`src/rtl/jtvigil_video_pkg.sv`:
```
// Default Vigilante video timing constants and the frame-mode type.
// Shared by the timing generator and anything that needs its limits.
package jtvigil_video_pkg;

  localparam int VIGIL_CENDIV   = 8;
  localparam int VIGIL_HW       = 9;
  localparam int VIGIL_VW       = 9;
  localparam int VIGIL_H_LAST   = 383;
  localparam int VIGIL_HB_START = 255;
  localparam int VIGIL_HB_END   = 383;
  localparam int VIGIL_HS_START = 304;
  localparam int VIGIL_HS_END   = 336;
  localparam int VIGIL_V_LAST   = 279;
  localparam int VIGIL_V_LAST1  = 262;
  localparam int VIGIL_VB_START = 255;
  localparam int VIGIL_VB_END   = 279;
  localparam int VIGIL_VS_START = 260;
  localparam int VIGIL_VS_LEN   = 3;
  localparam int VIGIL_BLK_DLY  = 2;

  // MODE55 uses the taller frame (V_LAST), MODE60 the shorter one (V_LAST1).
  typedef enum logic {
    MODE55 = 1'b0,
    MODE60 = 1'b1
  } mode_t;

endpackage

```
`src/rtl/jtvigil_vtgen_dly.sv`:
```
// Clock-enabled shift register used to delay blanking signals by whole pixels.
// Ports:
//   clk   in  master clock
//   rst_n in  asynchronous active-low reset, presets every stage to 1
//   cen   in  shift enable (pixel clock enable)
//   din   in  signal to delay
//   dout  out din delayed by DEPTH enabled cycles (din itself when DEPTH=0)
module jtvigil_vtgen_dly #(
  parameter int DEPTH = 2
) (
  input  logic clk,
  input  logic rst_n,
  input  logic cen,
  input  logic din,
  output logic dout
);

  generate
    if (DEPTH == 0) begin : g_pass
      // No delay requested: clock, reset and enable are not needed.
      logic unused;
      assign unused = clk ^ rst_n ^ cen;
      assign dout   = din;
    end else begin : g_sr
      logic [DEPTH-1:0] sr;

      // Blanking is inactive-high, so presetting to 1 keeps the delayed
      // copies inactive until real data has shifted through.
      always_ff @(posedge clk or negedge rst_n) begin
        if (!rst_n) begin
          sr <= '1;
        end else if (cen) begin
          sr <= DEPTH'({sr, din});
        end
      end

      assign dout = sr[DEPTH-1];
    end
  endgenerate

endmodule

```
`src/rtl/jtvigil_vtgen.sv`:
```
// Video timing generator: pixel clock-enable divider, H/V counters,
// blanking, sync and delayed blanking, with a runtime 55/60 Hz frame select.
// Ports:
//   clk       in  master clock
//   rst_n     in  asynchronous active-low reset
//   mode      in  frame height select, taken at frame start only
//   pxl_cen   out one clk pulse every CENDIV clks
//   pxl2_cen  out one clk pulse every CENDIV/2 clks
//   H         out horizontal count
//   vdump     out line being displayed
//   vrender   out next line (vdump+1, wrapping after the active last line)
//   Hinit     out high while H==H_LAST
//   Vinit     out high while H==H_LAST on the last line of the frame
//   LHBL/LVBL out horizontal/vertical blank, active low
//   HS/VS     out horizontal/vertical sync, active high
//   LHBL_dly  out LHBL delayed BLK_DLY pixels
//   LVBL_dly  out LVBL delayed BLK_DLY pixels
//   field     out toggles at every frame start
module jtvigil_vtgen
  import jtvigil_video_pkg::*;
#(
  parameter int CENDIV   = VIGIL_CENDIV,
  parameter int HW       = VIGIL_HW,
  parameter int VW       = VIGIL_VW,
  parameter int H_LAST   = VIGIL_H_LAST,
  parameter int HB_START = VIGIL_HB_START,
  parameter int HB_END   = VIGIL_HB_END,
  parameter int HS_START = VIGIL_HS_START,
  parameter int HS_END   = VIGIL_HS_END,
  parameter int V_LAST   = VIGIL_V_LAST,
  parameter int V_LAST1  = VIGIL_V_LAST1,
  parameter int VB_START = VIGIL_VB_START,
  parameter int VB_END   = VIGIL_VB_END,
  parameter int VS_START = VIGIL_VS_START,
  parameter int VS_LEN   = VIGIL_VS_LEN,
  parameter int BLK_DLY  = VIGIL_BLK_DLY
) (
  input  logic          clk,
  input  logic          rst_n,
  input  logic          mode,
  output logic          pxl_cen,
  output logic          pxl2_cen,
  output logic [HW-1:0] H,
  output logic [VW-1:0] vdump,
  output logic [VW-1:0] vrender,
  output logic          Hinit,
  output logic          Vinit,
  output logic          LHBL,
  output logic          LVBL,
  output logic          HS,
  output logic          VS,
  output logic          LHBL_dly,
  output logic          LVBL_dly,
  output logic          field
);

  localparam int CW       = $clog2(CENDIV);
  localparam int VS_END_I = VS_START + VS_LEN;

  localparam logic [CW-1:0] CNT_LAST  = CW'(CENDIV - 1);
  localparam logic [CW-1:0] HALF_MASK = CW'(CENDIV / 2 - 1);

  localparam logic [HW-1:0] H_LAST_C   = HW'(H_LAST);
  localparam logic [HW-1:0] H_PRE_C    = HW'(H_LAST - 1);
  localparam logic [HW-1:0] HB_START_C = HW'(HB_START);
  localparam logic [HW-1:0] HB_END_C   = HW'(HB_END);
  localparam logic [HW-1:0] HS_START_C = HW'(HS_START);
  localparam logic [HW-1:0] HS_END_C   = HW'(HS_END);

  localparam logic [VW-1:0] V_LAST_C   = VW'(V_LAST);
  localparam logic [VW-1:0] V_LAST1_C  = VW'(V_LAST1);
  localparam logic [VW-1:0] VB_START_C = VW'(VB_START);
  localparam logic [VW-1:0] VB_END_C   = VW'(VB_END);
  localparam logic [VW-1:0] VS_START_C = VW'(VS_START);

  // Parameter sanity checks, reported at elaboration.
  generate
    if (CENDIV < 2 || (CENDIV & (CENDIV - 1)) != 0) begin : g_bad_cendiv
      $error("jtvigil_vtgen: CENDIV must be a power of two >= 2");
    end
    if (H_LAST < 1 || H_LAST >= (1 << HW) || HB_START >= (1 << HW) ||
        HB_END >= (1 << HW) || HS_START >= (1 << HW) || HS_END >= (1 << HW)) begin : g_bad_h
      $error("jtvigil_vtgen: horizontal parameter does not fit in HW bits");
    end
    if (V_LAST >= (1 << VW) || V_LAST1 >= (1 << VW) || VB_START >= (1 << VW) ||
        VB_END >= (1 << VW) || VS_START >= (1 << VW) || VS_END_I >= (1 << VW)) begin : g_bad_v
      $error("jtvigil_vtgen: vertical parameter does not fit in VW bits");
    end
  endgenerate

  logic [CW-1:0] cnt;
  logic [CW-1:0] cnt_nxt;
  mode_t         act_mode;
  logic [VW-1:0] act_last;
  logic [VW-1:0] vb_end_eff;
  logic [VW-1:0] vs_clr;
  logic [VW-1:0] v_nxt;

  // The enables are registered from the next count so that they are high
  // exactly while cnt sits at its terminal value.
  always_comb begin
    cnt_nxt = cnt + CW'(1);
  end

  always_ff @(posedge clk or negedge rst_n) begin
    if (!rst_n) begin
      cnt      <= '0;
      pxl_cen  <= 1'b0;
      pxl2_cen <= 1'b0;
    end else begin
      cnt      <= cnt_nxt;
      pxl_cen  <= (cnt_nxt == CNT_LAST);
      pxl2_cen <= ((cnt_nxt & HALF_MASK) == HALF_MASK);
    end
  end

  // Frame-dependent limits. If the sync end line lies past the end of the
  // shorter frame, it wraps into the next frame so the pulse keeps its
  // length instead of sticking high.
  always_comb begin
    act_last   = (act_mode == MODE60) ? V_LAST1_C : V_LAST_C;
    vb_end_eff = (VB_END_C < act_last) ? VB_END_C : act_last;
    if (VS_END_I > int'(act_last)) begin
      vs_clr = VW'(VS_END_I - int'(act_last) - 1);
    end else begin
      vs_clr = VW'(VS_END_I);
    end
    v_nxt = (vdump == act_last) ? '0 : vdump + VW'(1);
  end

  // Timing state. Within each pair the set is written last so that it
  // wins when a set and a clear land on the same count.
  always_ff @(posedge clk or negedge rst_n) begin
    if (!rst_n) begin
      H        <= '0;
      vdump    <= '0;
      vrender  <= VW'(1);
      Hinit    <= 1'b0;
      Vinit    <= 1'b0;
      LHBL     <= 1'b1;
      LVBL     <= 1'b1;
      HS       <= 1'b0;
      VS       <= 1'b0;
      act_mode <= MODE55;
      field    <= 1'b0;
    end else if (pxl_cen) begin
      H     <= (H == H_LAST_C) ? '0 : H + HW'(1);
      Hinit <= (H == H_PRE_C);
      Vinit <= (H == H_PRE_C) && (vdump == act_last);

      if (H == HB_START_C) LHBL <= 1'b0;
      if (H == HB_END_C)   LHBL <= 1'b1;
      if (H == HS_END_C)   HS   <= 1'b0;
      if (H == HS_START_C) HS   <= 1'b1;

      if (H == H_LAST_C) begin
        vdump   <= v_nxt;
        vrender <= (v_nxt == act_last) ? '0 : v_nxt + VW'(1);
        if (v_nxt == VB_START_C) LVBL <= 1'b0;
        if (v_nxt == vb_end_eff) LVBL <= 1'b1;
      end

      if (H == HS_START_C) begin
        if (vdump == vs_clr)     VS <= 1'b0;
        if (vdump == VS_START_C) VS <= 1'b1;
      end

      // Vinit is high on the wrap pixel, so the new mode only ever affects
      // the frame that is just starting.
      if (Vinit) begin
        act_mode <= mode ? MODE60 : MODE55;
        field    <= ~field;
      end
    end
  end

  jtvigil_vtgen_dly #(.DEPTH(BLK_DLY)) u_hbl_dly (
    .clk  (clk),
    .rst_n(rst_n),
    .cen  (pxl_cen),
    .din  (LHBL),
    .dout (LHBL_dly)
  );

  jtvigil_vtgen_dly #(.DEPTH(BLK_DLY)) u_vbl_dly (
    .clk  (clk),
    .rst_n(rst_n),
    .cen  (pxl_cen),
    .din  (LVBL),
    .dout (LVBL_dly)
  );

endmodule
```
`config.mk`:
```
export PLATFORM = ihp-sg13g2
export DESIGN_NAME = jtvigil_vtgen
export DESIGN_NICKNAME = d
export VERILOG_FILES = /design/src/rtl/jtvigil_video_pkg.sv /design/src/rtl/jtvigil_vtgen_dly.sv /design/src/rtl/jtvigil_vtgen.sv
export SDC_FILE = /design/constraint.sdc
export NUM_CORES = 1
export LEC_CHECK = 0
export BUFFER_PORTS_ARGS = -buffer_cell sg13g2_buf_2
export CORE_ASPECT_RATIO = 2
export CORE_MARGIN = 20
export CORE_UTILIZATION = 30
export DETAILED_ROUTE_END_ITERATION = 16
export GPL_TIMING_DRIVEN = 0
export PLACE_DENSITY = 0.45
export SLEW_MARGIN = 20
export SYNTH_ARGS = -nofsm -noshare
export SYNTH_HDL_FRONTEND = slang
export SYNTH_SLANG_ARGS = --single-unit
```
`constraint.sdc`:
```
create_clock -name clk -period 2.1 [get_ports clk]
set_input_delay 0.315 -clock clk [delete_from_list [all_inputs] [get_ports clk]]
set_output_delay 0.315 -clock clk [all_outputs]
set_load 0.005 [all_outputs]
```
# Yosys cells after proc, flatten, opt, wreduce, memory -nomap -nowiden
# Cells that the tools add are included.
[op_classes] mul=0 eq_ne=13 div_mod_pow=0 n_mux=15 shifts=0 bitwise=1 reduce_logical=11 order_cmp=2 addsub=6
[op_table] op="$eq A9 B9 Y1 const B" n=5
[op_table] op="$eq A9 B9 Y1" n=4
[op_table] op="$mux W9" n=4
[op_table] op="$add A9 B1 Y9 const B" n=3
[op_table] op="$eq A9 B8 Y1 const B" n=2
[op_table] op="$mux W5" n=2
[op_table] op="$gt A9 B9 Y1 const A" n=1
[op_table] op="$lt A9 B9 Y1 const A" n=1
[op_table] op="$mux W1" n=9
[op_table] op="$sub A9 B2 Y9 const B" n=1
[op_table] op="$sub A9 B9 Y9 const A" n=1
[op_table] op="$reduce_and A2 Y1" n=4
[op_table] op="$reduce_bool A2 Y1" n=4
[op_table] op="$reduce_and A3 Y1" n=2
[op_table] op="$add A3 B1 Y3 const B" n=1
[op_table] op="$eq A3 B3 Y1 const B" n=1
[op_table] op="$eq A2 B2 Y1 const B" n=1
[op_table] op="$logic_and A1 B1 Y1" n=1
[op_table] op="$not A1 Y1" n=1
[word_totals] latch_bits=0 rom_bits=0 reg_bits=44 mem_count=0 out_inout_bits=38 ram_bits=0

# Longest topological paths before layout
# Gate-level depths: netlist of run 1.
[logic_depth] depth_word=7 mapped_depth=7

# Modules after synthesis
# Synthesis of run 1 repeated with hierarchy kept, for this count alone.
[hier_totals] hier_cells=232 area_unflattened_um2=4000.6
[modules_own_cells] module="jtvigil_vtgen" cells_per_inst=218 n_inst=1 area_each_um2=3714.0 seq_area_each_um2=1959.6
[modules_own_cells] module="jtvigil_vtgen_dly" cells_per_inst=7 n_inst=2 area_each_um2=143.3 seq_area_each_um2=98.0

# Worst setup path after synthesis of run 1
# Ideal clock, no wire load.
[synth_path] path_type="register to register" start="register H[4]" end="register vdump[5]" path_stages_with_launch=7 t_required_ns=1.975 slack_ns=0.991 t_arrival_ns=0.984 setup_ns=0.125 path_buffers=1 cell_sequence="dfrbpq_1 nand4_1 or4_1 buf_4 nor2_2 nand2_1 xnor2_1"
[synth_via] elab_chain_cells=2
[synth_lines] item="start: declaration" line="jtvigil_vtgen.sv:43" text="output logic [HW-1:0] H,"
[synth_lines] item="start signal: assignment" line="jtvigil_vtgen.sv:147" text="H <= (H == H_LAST_C) ? '0 : H + HW'(1);"
[synth_lines] item="$eq A9 B9 Y1" line="jtvigil_vtgen.sv:156" text="if (H == H_LAST_C) begin"
[synth_lines] item="$reduce_and A2 Y1 (no source line)"
[synth_lines] item="end signal: assignment" line="jtvigil_vtgen.sv:157" text="vdump <= v_nxt;"
[synth_lines] item="end: declaration" line="jtvigil_vtgen.sv:44" text="output logic [VW-1:0] vdump,"
# No other way between the ends.
# A chain may end at the register's enable or synchronous reset.

# Worst setup path after layout of run 1
[layout_path] start="register vdump[2]" end="register vrender[0]"
[layout_via] elab_chain_cells=4
[layout_lines] item="$eq A9 B9 Y1 or $add A9 B1 Y9 (tied branches)" line="jtvigil_vtgen.sv:128" text="v_nxt = (vdump == act_last) ? '0 : vdump + VW'(1);"
[layout_lines] item="$mux W9 (*)" line="jtvigil_vtgen.sv:128"
[layout_lines] item="$add A9 B1 Y9 or $eq A9 B9 Y1 (tied branches)" line="jtvigil_vtgen.sv:158" text="vrender <= (v_nxt == act_last) ? '0 : v_nxt + VW'(1);"
[layout_lines] item="$mux W9 (*)" line="jtvigil_vtgen.sv:158"
[layout_lines] item="end signal: assignment" line="jtvigil_vtgen.sv:158"
[layout_lines] item="end: declaration" line="jtvigil_vtgen.sv:45" text="output logic [VW-1:0] vrender,"
# Mark *: on every way between the ends. The rest lies on a longest branch, timed or not.

==> run metrics, run 1 <==
die height 204 um; number of vias in the routed layout 1,785; most used cells in the layout excluding fill and tap cells sg13g2_dfrbpq_1 (44), sg13g2_buf_2 (42), sg13g2_nand2_1 (35); FMAX 0.632 GHz; antenna violation net count after detailed routing 0; CTS Hold Bufs 0; setup TNS after final layout 0 ps; Layout Nets 302; count of placed standard cells including taps 288; path class of the lowest-slack min-delay path reg2reg; summed instance area of the synthesized netlist 4030 um2; Setup Skew 2.33 ps; number of tap instances 0; library cell appearing most often on the critical path sg13g2_buf_1; Rel. slew slack 86.4%; worst r2r path cells 9; initial cell density of the core 31.1%; critical path capture point type register; wire length on Metal4 385 um; number of fillers in the final layout 857; number of detailed-route iterations in the first pass 4; max-fanout violation count 0; synthesized area per cell 17.5 um2; GRT overflow 0; Max Cap Violations 0; fraction of layout cells with a size suffix above 1 20.3%; Worst Tran Pin Value 342 ps; total DRC errors in the routed layout 0; minimum clock period after layout 1580 ps; worst path required time 2150 ps; most common cell after layout, fill and taps aside sg13g2_dfrbpq_1; post-cts resize count 0; number of H-tree levels 3; via count normalized by instance count 5.93; Metal3 routed wirelength 3.30 mm; Die Width 122 um; clock transition at the registers of the reported paths 30 ps; count of endpoints failing setup in the final report 0; number of slew-limit violations in the final report 0; I/O pins 41; Peak supply drop 4690 uV; P&R area growth vs syn 18.1%; initial detailed-routing violation count 100; first-pass GRT wire length 13.0 mm; count of different cell masters after synthesis 30; critical setup path kind reg2reg; global-route usage over all layers 5.10%; longest individual stage delay on the worst path 200 ps; Max Buffers Root-to-Sink 2; clock tree from TritonCTS done; routed length on Metal2 5.00 mm; Power per Cell Area 354 nW/um2; final wirelength 8.68 mm; final hold slack 278 ps; final count of hold timing violations 0; half-perimeter wire length after placement 6.98 mm; average routed wire per standard cell 28.8 um; Slowest cell on crit path sg13g2_dfrbpq_1; Clk Latency, worst-skew pair 180 ps; area of the core region 13,000 um2; number of nets produced by synthesis 233; warning count from the yosys run 1; ratio of final minimum period to clock period 75.4%; worst path arrival time 1630 ps; ANT cells 0; number of global-route vias before repair 1,802; setup repair after global routing missed its margin no; maximum number of pins on one net before global-route repair 9; Sink Count 44; I/O Buffers 40; Num CTS Buffers 9; Seq/Total Area, Yosys 53.5%; Post-CTS Setup Bufs 0; number of cells in the finished layout apart from fillers 301; Post-Syn Instances 230; Max FO, Critical Path 8; worst-path cell chain buf_4 -> buf_1 -> nand2_1 -> nor2b_1 -> nand3_1 -> buf_2 -> buf_1 -> a21oi_1 -> a22oi_1; Row Count 42; P_leak 530 nW; total die area 24,900 um2; worst hold path cell count 2; startpoint types register; antenna violations before repair 0; result of the run finished, final reports clean; root buffer selected by CTS sg13g2_buf_8; final weighted congestion in routability-driven placement 0.497; Yosys reg bits 44
synth_stat cells, drive strengths merged:
library cell  count  share of area (%)
a21o              5                1.6
a21oi             4               0.90
a221oi            3                1.1
a22oi             3               0.81
and2              3               0.68
and4              2               0.72
buf              10                3.8
dfrbpq           44                 54
inv              15                2.0
mux2              6                2.7
nand2            35                6.3
nand2b            3               0.68
nand3            12                2.7
nand3b            1               0.32
nand4             5                1.4
nor2             14                2.6
nor2b             8                1.8
nor3              6                1.5
nor4              3                1.1
o21ai            24                5.4
or2               2               0.45
or4               3                1.1
xnor2            13                4.7
xor2              6                2.2
flip-flops by register name, indices dropped and copies added, names as in the netlist:
register	flops
u_hbl_dly.g_sr.sr	2
field	1
vrender	9
LHBL	1
HS	1
H	9
act_mode	1
Vinit	1
LVBL	1
pxl2_cen	1
cnt	3
Hinit	1
pxl_cen	1
u_vbl_dly.g_sr.sr	2
VS	1
vdump	9
path summary, 6_finish.rpt:
| kind | start | endpoint | slack [ps] |
|---|---|---|---|
| setup / recovery | vdump[2] | vrender[0] | 520 |
| setup reg to reg | vdump[2] | vrender[0] | 520 |
| hold reg to reg | vrender[2] | vrender[2] | 280 |
| min in group asynchronous | rst_n | vrender[4] | 500 |
| max in group asynchronous | rst_n | u_vbl_dly.g_sr.sr[0] | 870 |
| hold / removal | vrender[2] | vrender[2] | 280 |
layout make-up:
class                      instances  area (um2)  area share (%)
sequential                        44        2160            45.3
multi-input combinational        161        1640            34.4
timing repair buffer              58         494            10.4
clock buffer                       9         212            4.46
buffer                            10         154            3.24
inverter                          15        81.6            1.72
clock inverter                     4        21.8           0.458
worst max-delay path, delay by kind of cell (launching register included):
kind                   cells  cell delay [ps]
buffers and inverters      4              540
AND/OR/NAND/NOR            3              470
AO/OA/AOI/OAI              2              240
flip-flops                 1              200
metal layers:
layer	track usage [%]	vias to the layer above	share of wire [%]
Metal2	13.7	780	58
Metal4	0.350	0	4.4
Metal1	-	967	-
Metal3	7.04	38	38
Metal5	0	-	0
power breakdown:
group / internal, mW / switching [mW] / total, mW
sequential: 1.13 / 0.000818 / 1.13
combinational: 0.00452 / 0.0142 / 0.0188
clock: 0.320 / 0.216 / 0.537
through the flow:
stage	power (mW)	setup WS, ps	utilization [%]	area [um2]
5_1_grt	1.73	371	36.7	4760
2_1_floorplan	1.14	991	-	4030
6_report	1.68	517	36.7	4760
3_3_place_gp	1.15	748	33.9	4390
3_5_place_dp	1.16	497	34.9	4520
4_1_cts	1.70	494	36.7	4760
kinds of logic after synthesis:
kind of cell	Yosys count	share of synthesized area [%]
and+or+nand+nor	97	21.3
AOI/OAI and AO/OA	39	9.77
DFF	44	53.5
muxes	6	2.70
buffers and inverters	25	5.86
xor gates and xnor gates	19	6.85
Power figures use the tool's default switching activity.
==> run 2: changes to the inputs <==
- clock period: 2.1 -> 1.5 ns (I/O delays scaled with it)
==> run metrics, run 2 (synthesized netlist as in run 1, its figures left out) <==
result of the run finished, final reports clean; number of fillers in the final layout 860 (+0.35%); worst path required time 1550 ps (-600 ps); Crit Reg-Reg Startpoint vdump[2]; most used cells in the layout excluding fill and tap cells sg13g2_buf_2 (49), sg13g2_dfrbpq_1 (43), sg13g2_nand2_1 (34); count of placed standard cells including taps 288 (unchanged); Worst Hold End act_mode; Setup Skew 1.63 ps (-0.698 ps); logic gate share of total power 1.1% (about the same); Die Width 122 um (unchanged); number of H-tree levels 3 (unchanged); most common cell after layout, fill and taps aside sg13g2_buf_2; internal power 2.03 mW (+40%); worst setup timing slack at the placement stage -103 ps (-600 ps); Max FO, Critical Path 8 (unchanged); Post-DP Area 4520 um2 (unchanged); Non-Filler Cell Area, Final 4830 um2 (+1.5%); number of detailed-route iterations in the first pass 4 (unchanged); clock transition at the registers of the reported paths 30 ps (about the same); worst path bufs/invs 4 (unchanged); number of cells in the finished layout apart from fillers 308 (+2.3%); CTS Hold Bufs 0 (unchanged); Flop pwr share 67.0% (about the same); Sink Count 44 (unchanged); final count of hold timing violations 0 (unchanged); total area of sequential cells 2160 um2 (about the same); root buffer selected by CTS sg13g2_buf_8; longest individual stage delay on the worst path 200 ps (about the same); count of endpoints failing setup in the final report 0 (unchanged); launch point of the worst hold path mode; Rel. slew slack 89.9% (+3.5 points); ANT cells 0 (unchanged); max-fanout violation count 0 (unchanged); Clk Latency, worst-skew pair 170 ps (about the same); initial cell density of the core 31.1% (unchanged); largest delay contributor family on the critical path buffers and inverters; first-pass GRT wire length 13.1 mm (+0.49%); Power per Cell Area 488 nW/um2 (+38%); path class of the lowest-slack min-delay path in2reg; FMAX 0.706 GHz (+12%); maximum number of pins on one net before global-route repair 9 (unchanged); total DRC errors in the routed layout 0 (unchanged); multi-input gate area in the final layout 1640 um2 (+0.44%); final wirelength 8.77 mm (+1.1%); clock tree from TritonCTS done; ratio of final minimum period to clock period 94.5% (+19 points); Row Count 42 (unchanged); setup TNS after final layout 0 ps (unchanged); via count normalized by instance count 5.94 (+0.14%); registers with the most flip-flops H (9), vdump (9), vrender (9); area of the core region 13,000 um2 (unchanged); Peak supply drop 6570 uV (+40%); average routed wire per standard cell 28.5 um (-1.2%); worst path arrival time 1460 ps (-170 ps); worst hold path cell count 2 (unchanged); minimum clock period after layout 1420 ps (-167 ps); number of vias in the routed layout 1,829 (+2.5%); critical setup path kind reg2reg; half-perimeter wire length after placement 6.98 mm (unchanged); worst reg2reg endpoint vrender[0]; critical path capture point type register; net switching fraction of the power 13.7% (-0.034 points); P_leak 526 nW (-0.90%); number of tap instances 0 (unchanged); Num CTS Buffers 9 (unchanged); final weighted congestion in routability-driven placement 0.497 (unchanged); fraction of layout cells with a size suffix above 1 23.1% (+2.8 points); total die area 24,900 um2 (unchanged); Max Cap Violations 0 (unchanged); final worst setup slack 83.2 ps (-433 ps); net switching power 322 uW (+40%); startpoint types register; P&R area growth vs syn 19.9%; worst-case register-to-register setup slack 80 ps (-430 ps); Slowest cell on crit path sg13g2_dfrbpq_1; antenna violations before repair 0 (unchanged); number of slew-limit violations in the final report 0 (unchanged); GRT overflow 0 (unchanged); I/O pins 41 (unchanged); fraction of power consumed by the clock network 31.8% (about the same); die height 204 um (unchanged); setup repair after global routing missed its margin no; worst-path cell chain buf_4 -> buf_1 -> nand2_2 -> nor2b_2 -> nand3_1 -> buf_2 -> buf_2 -> a21oi_1 -> a22oi_1; number of global-route vias before repair 1,823 (+1.2%); initial detailed-routing violation count 91 (-9.0%); final core occ 37.3% (+0.56 points); Worst Tran Pin Value 254 ps (-88.2 ps); final hold slack 243 ps (-34.4 ps); global-route usage over all layers 5.13% (+0.029 points); worst r2r path cells 9 (unchanged); library cell appearing most often on the critical path sg13g2_buf_2; overall power of the completed layout 2.35 mW (+40%); I/O Buffers 40 (unchanged); Layout Nets 309 (+2.3%); antenna violation net count after detailed routing 0 (unchanged); Max Buffers Root-to-Sink 2 (unchanged)
run 2: what timing repair did:
| item | in CTS | in global routing |
|---|---|---|
| resized for setup | 4 | 4 |
| endpoints found under the setup margin | 14 | 12 |
| pin swaps | 3 | 3 |
| setup buffers | 3 | 4 |
run 2: layout make-up:
type / instances / share of cell area [%]
plain buffers: 10 / 3.19
clock inverters: 4 / 0.451
repair buffers: 65 / 11.5
flip-flops and latches: 44 / 44.7
clock buffers: 9 / 4.40
multi-input cells: 161 / 34.0
inverters: 15 / 1.69
run 2: routing by layer:
layer / routed length [um] / GRT usage [%] / part of all wire, %
Metal2: 5030 / 13.7 / 57
Metal3: 3340 / 7.01 / 38
Metal4: 394 / 0.498 / 4.5
Metal5: 0 / 0 / 0
run 2: how the worst max path moves through the flow:
stage | depth (start not counted) | slack [ps] | startpoint | endpoint
global route | 8 | 20 | vdump[4] | vrender[0]
detailed placement | 8 | -100 | H[4] | vrender[3]
global placement | 4 | 150 | vdump[4] | vrender[3]
CTS | 7 | 20 | H[5] | LVBL
finish | 9 | 80 | vdump[2] | vrender[0]
floorplan | 6 | 390 | H[4] | vdump[5]
run 2: power by group through the flow:
stage,Combinational [mW],Clock [mW],Sequential [mW]
2_1_floorplan,0.00304,0,1.59
5_1_grt,0.0297,0.819,1.58
3_3_place_gp,0.0205,0,1.59
6_report,0.0263,0.750,1.58
3_5_place_dp,0.0269,0,1.59
4_1_cts,0.0268,0.770,1.58
==> run 3: changes to the inputs <==
- CELL_PAD_IN_SITES_DETAIL_PLACEMENT: not set -> 0
- CELL_PAD_IN_SITES_GLOBAL_PLACEMENT: not set -> 1
- PLACE_DENSITY: 0.45 -> 0.55
==> run metrics, run 3 (synthesized netlist as in run 1, its figures left out) <==
root buffer selected by CTS sg13g2_buf_8; worst path arrival time 1440 ps (-20 ps); worst path bufs/invs 4 (unchanged); Peak supply drop 5200 uV (-21%); initial detailed-routing violation count 67 (-26%); ANT cells 0 (unchanged); final wirelength 8.88 mm (+1.3%); CP Launch Point vdump[2]; Worst Hold End act_mode; global-route usage over all layers 5.27% (+0.14 points); most common cell after layout, fill and taps aside sg13g2_buf_2; setup repair after global routing missed its margin no; worst-path cell chain buf_4 -> buf_1 -> nand3_1 -> o21ai_1 -> buf_2 -> a221oi_1 -> buf_2 -> a21o_1 -> o21ai_1; overall power of the completed layout 2.37 mW (+0.43%); number of fillers in the final layout 855 (-0.58%); Rel. slew slack 90.7% (+0.81 points); Crit Reg-Reg Startpoint vdump[2]; number of tap instances 0 (unchanged); antenna violations before repair 0 (unchanged); worst-case register-to-register setup slack 100 ps (+20 ps); fraction of layout cells with a size suffix above 1 23.8% (+0.74 points); Sink Count 44 (unchanged); path class of the lowest-slack min-delay path in2reg; final count of hold timing violations 0 (unchanged); number of detailed-route iterations in the first pass 4 (unchanged); Max Buffers Root-to-Sink 2 (unchanged); number of H-tree levels 3 (unchanged); Clk Latency, worst-skew pair 180 ps (about the same); antenna violation net count after detailed routing 0 (unchanged); worst reg2reg endpoint LVBL; FMAX 0.715 GHz (+1.4%); via count normalized by instance count 5.97 (+0.61%); number of vias in the routed layout 1,858 (+1.6%); launch point of the worst hold path mode; half-perimeter wire length after placement 7.15 mm (+2.5%); Num CTS Buffers 9 (unchanged); critical path capture point type register; ratio of final minimum period to clock period 93.2% (-1.3 points); GRT overflow 0 (unchanged); Layout Nets 312 (+0.97%); Die Width 122 um (unchanged); first-pass GRT wire length 13.4 mm (+2.6%); number of slew-limit violations in the final report 0 (unchanged); largest delay contributor family on the critical path buffers and inverters; total die area 24,900 um2 (unchanged); Row Count 42 (unchanged); startpoint types register; longest individual stage delay on the worst path 200 ps (about the same); worst path required time 1550 ps (about the same); P_leak 524 nW (-0.34%); number of global-route vias before repair 1,849 (+1.4%); clock transition at the registers of the reported paths 30 ps (about the same); most used cells in the layout excluding fill and tap cells sg13g2_buf_2 (51), sg13g2_dfrbpq_1 (44), sg13g2_nand2_1 (34); I/O Buffers 40 (unchanged); Max FO, Critical Path 8 (unchanged); I/O pins 41 (unchanged); Slowest cell on crit path sg13g2_dfrbpq_1; minimum clock period after layout 1400 ps (-18.9 ps); die height 204 um (unchanged); result of the run finished, final reports clean; total DRC errors in the routed layout 0 (unchanged); maximum number of pins on one net before global-route repair 9 (unchanged); critical setup path kind reg2reg; final hold slack 242 ps (-0.873 ps); area of the core region 13,000 um2 (unchanged); Setup Skew 3.05 ps (+1.42 ps); Worst Tran Pin Value 233 ps (-20.3 ps); Max Cap Violations 0 (unchanged); P&R area growth vs syn 20.9%; initial cell density of the core 31.1% (unchanged); average routed wire per standard cell 28.6 um (+0.30%); registers with the most flip-flops H (9), vdump (9), vrender (9); max-fanout violation count 0 (unchanged); final weighted congestion in routability-driven placement 0.494 (-0.42%); count of endpoints failing setup in the final report 0 (unchanged); worst r2r path cells 9 (unchanged); clock tree from TritonCTS done; Power per Cell Area 486 nW/um2 (-0.39%); worst hold path cell count 2 (unchanged)
[run 3: worst max path at each step]
| stage | endpoint | slack (ps) | depth (start not counted) |
|---|---|---|---|
| floorplan | vdump[5] | 390 | 6 |
| global placement | vrender[4] | 70 | 5 |
| detailed placement | vrender[4] | -150 | 6 |
| CTS | vrender[7] | 30 | 7 |
| global route | LVBL | 10 | 9 |
| finish | LVBL | 100 | 9 |
[run 3: per-layer routing]
metal | global-route usage [%] | wire (um)
Metal4 | 0 | 432
Metal2 | 14.8 | 5100
Metal3 | 7.01 | 3350
Metal5 | 0 | 0
[run 3: area by class of cell]
type | instances | area (um2) | share of cell area (%)
plain buffers | 10 | 154 | 3.17
clock buffers | 9 | 212 | 4.36
clock inverters | 4 | 21.8 | 0.447
inverters | 15 | 81.6 | 1.68
multi-input cells | 161 | 1660 | 34.1
flip-flops and latches | 44 | 2160 | 44.3
repair buffers | 68 | 582 | 12.0
[run 3: per-stage QoR]
step / area (um2) / TNS (ps) / cells / setup WS [ps] / utilization [%]
final: 4870 / 0 / 311 / 102 / 37.6
after global routing: 4870 / 0 / 311 / 12.3 / 37.6
after CTS: 4800 / 0 / 304 / 26.2 / 37.1
after detailed placement: 4520 / -1330 / 288 / -147 / 34.9
after global placement: 4390 / 0 / 270 / 65.2 / 33.9
after floorplan: 4030 / 0 / 230 / 391 / -
[run 3: repair_timing]
item | in CTS | in global routing
gates resized for setup | 5 | 5
endpoints found under the setup margin | 17 | 15
pin swaps | 3 | 6
setup buffers | 3 | 7
hold buffers | 0 | 0
[run 3: power breakdown]
part	switching [mW]	internal, mW
sequential	0.00120	1.58
combinational	0.0194	0.00633
clock	0.312	0.449
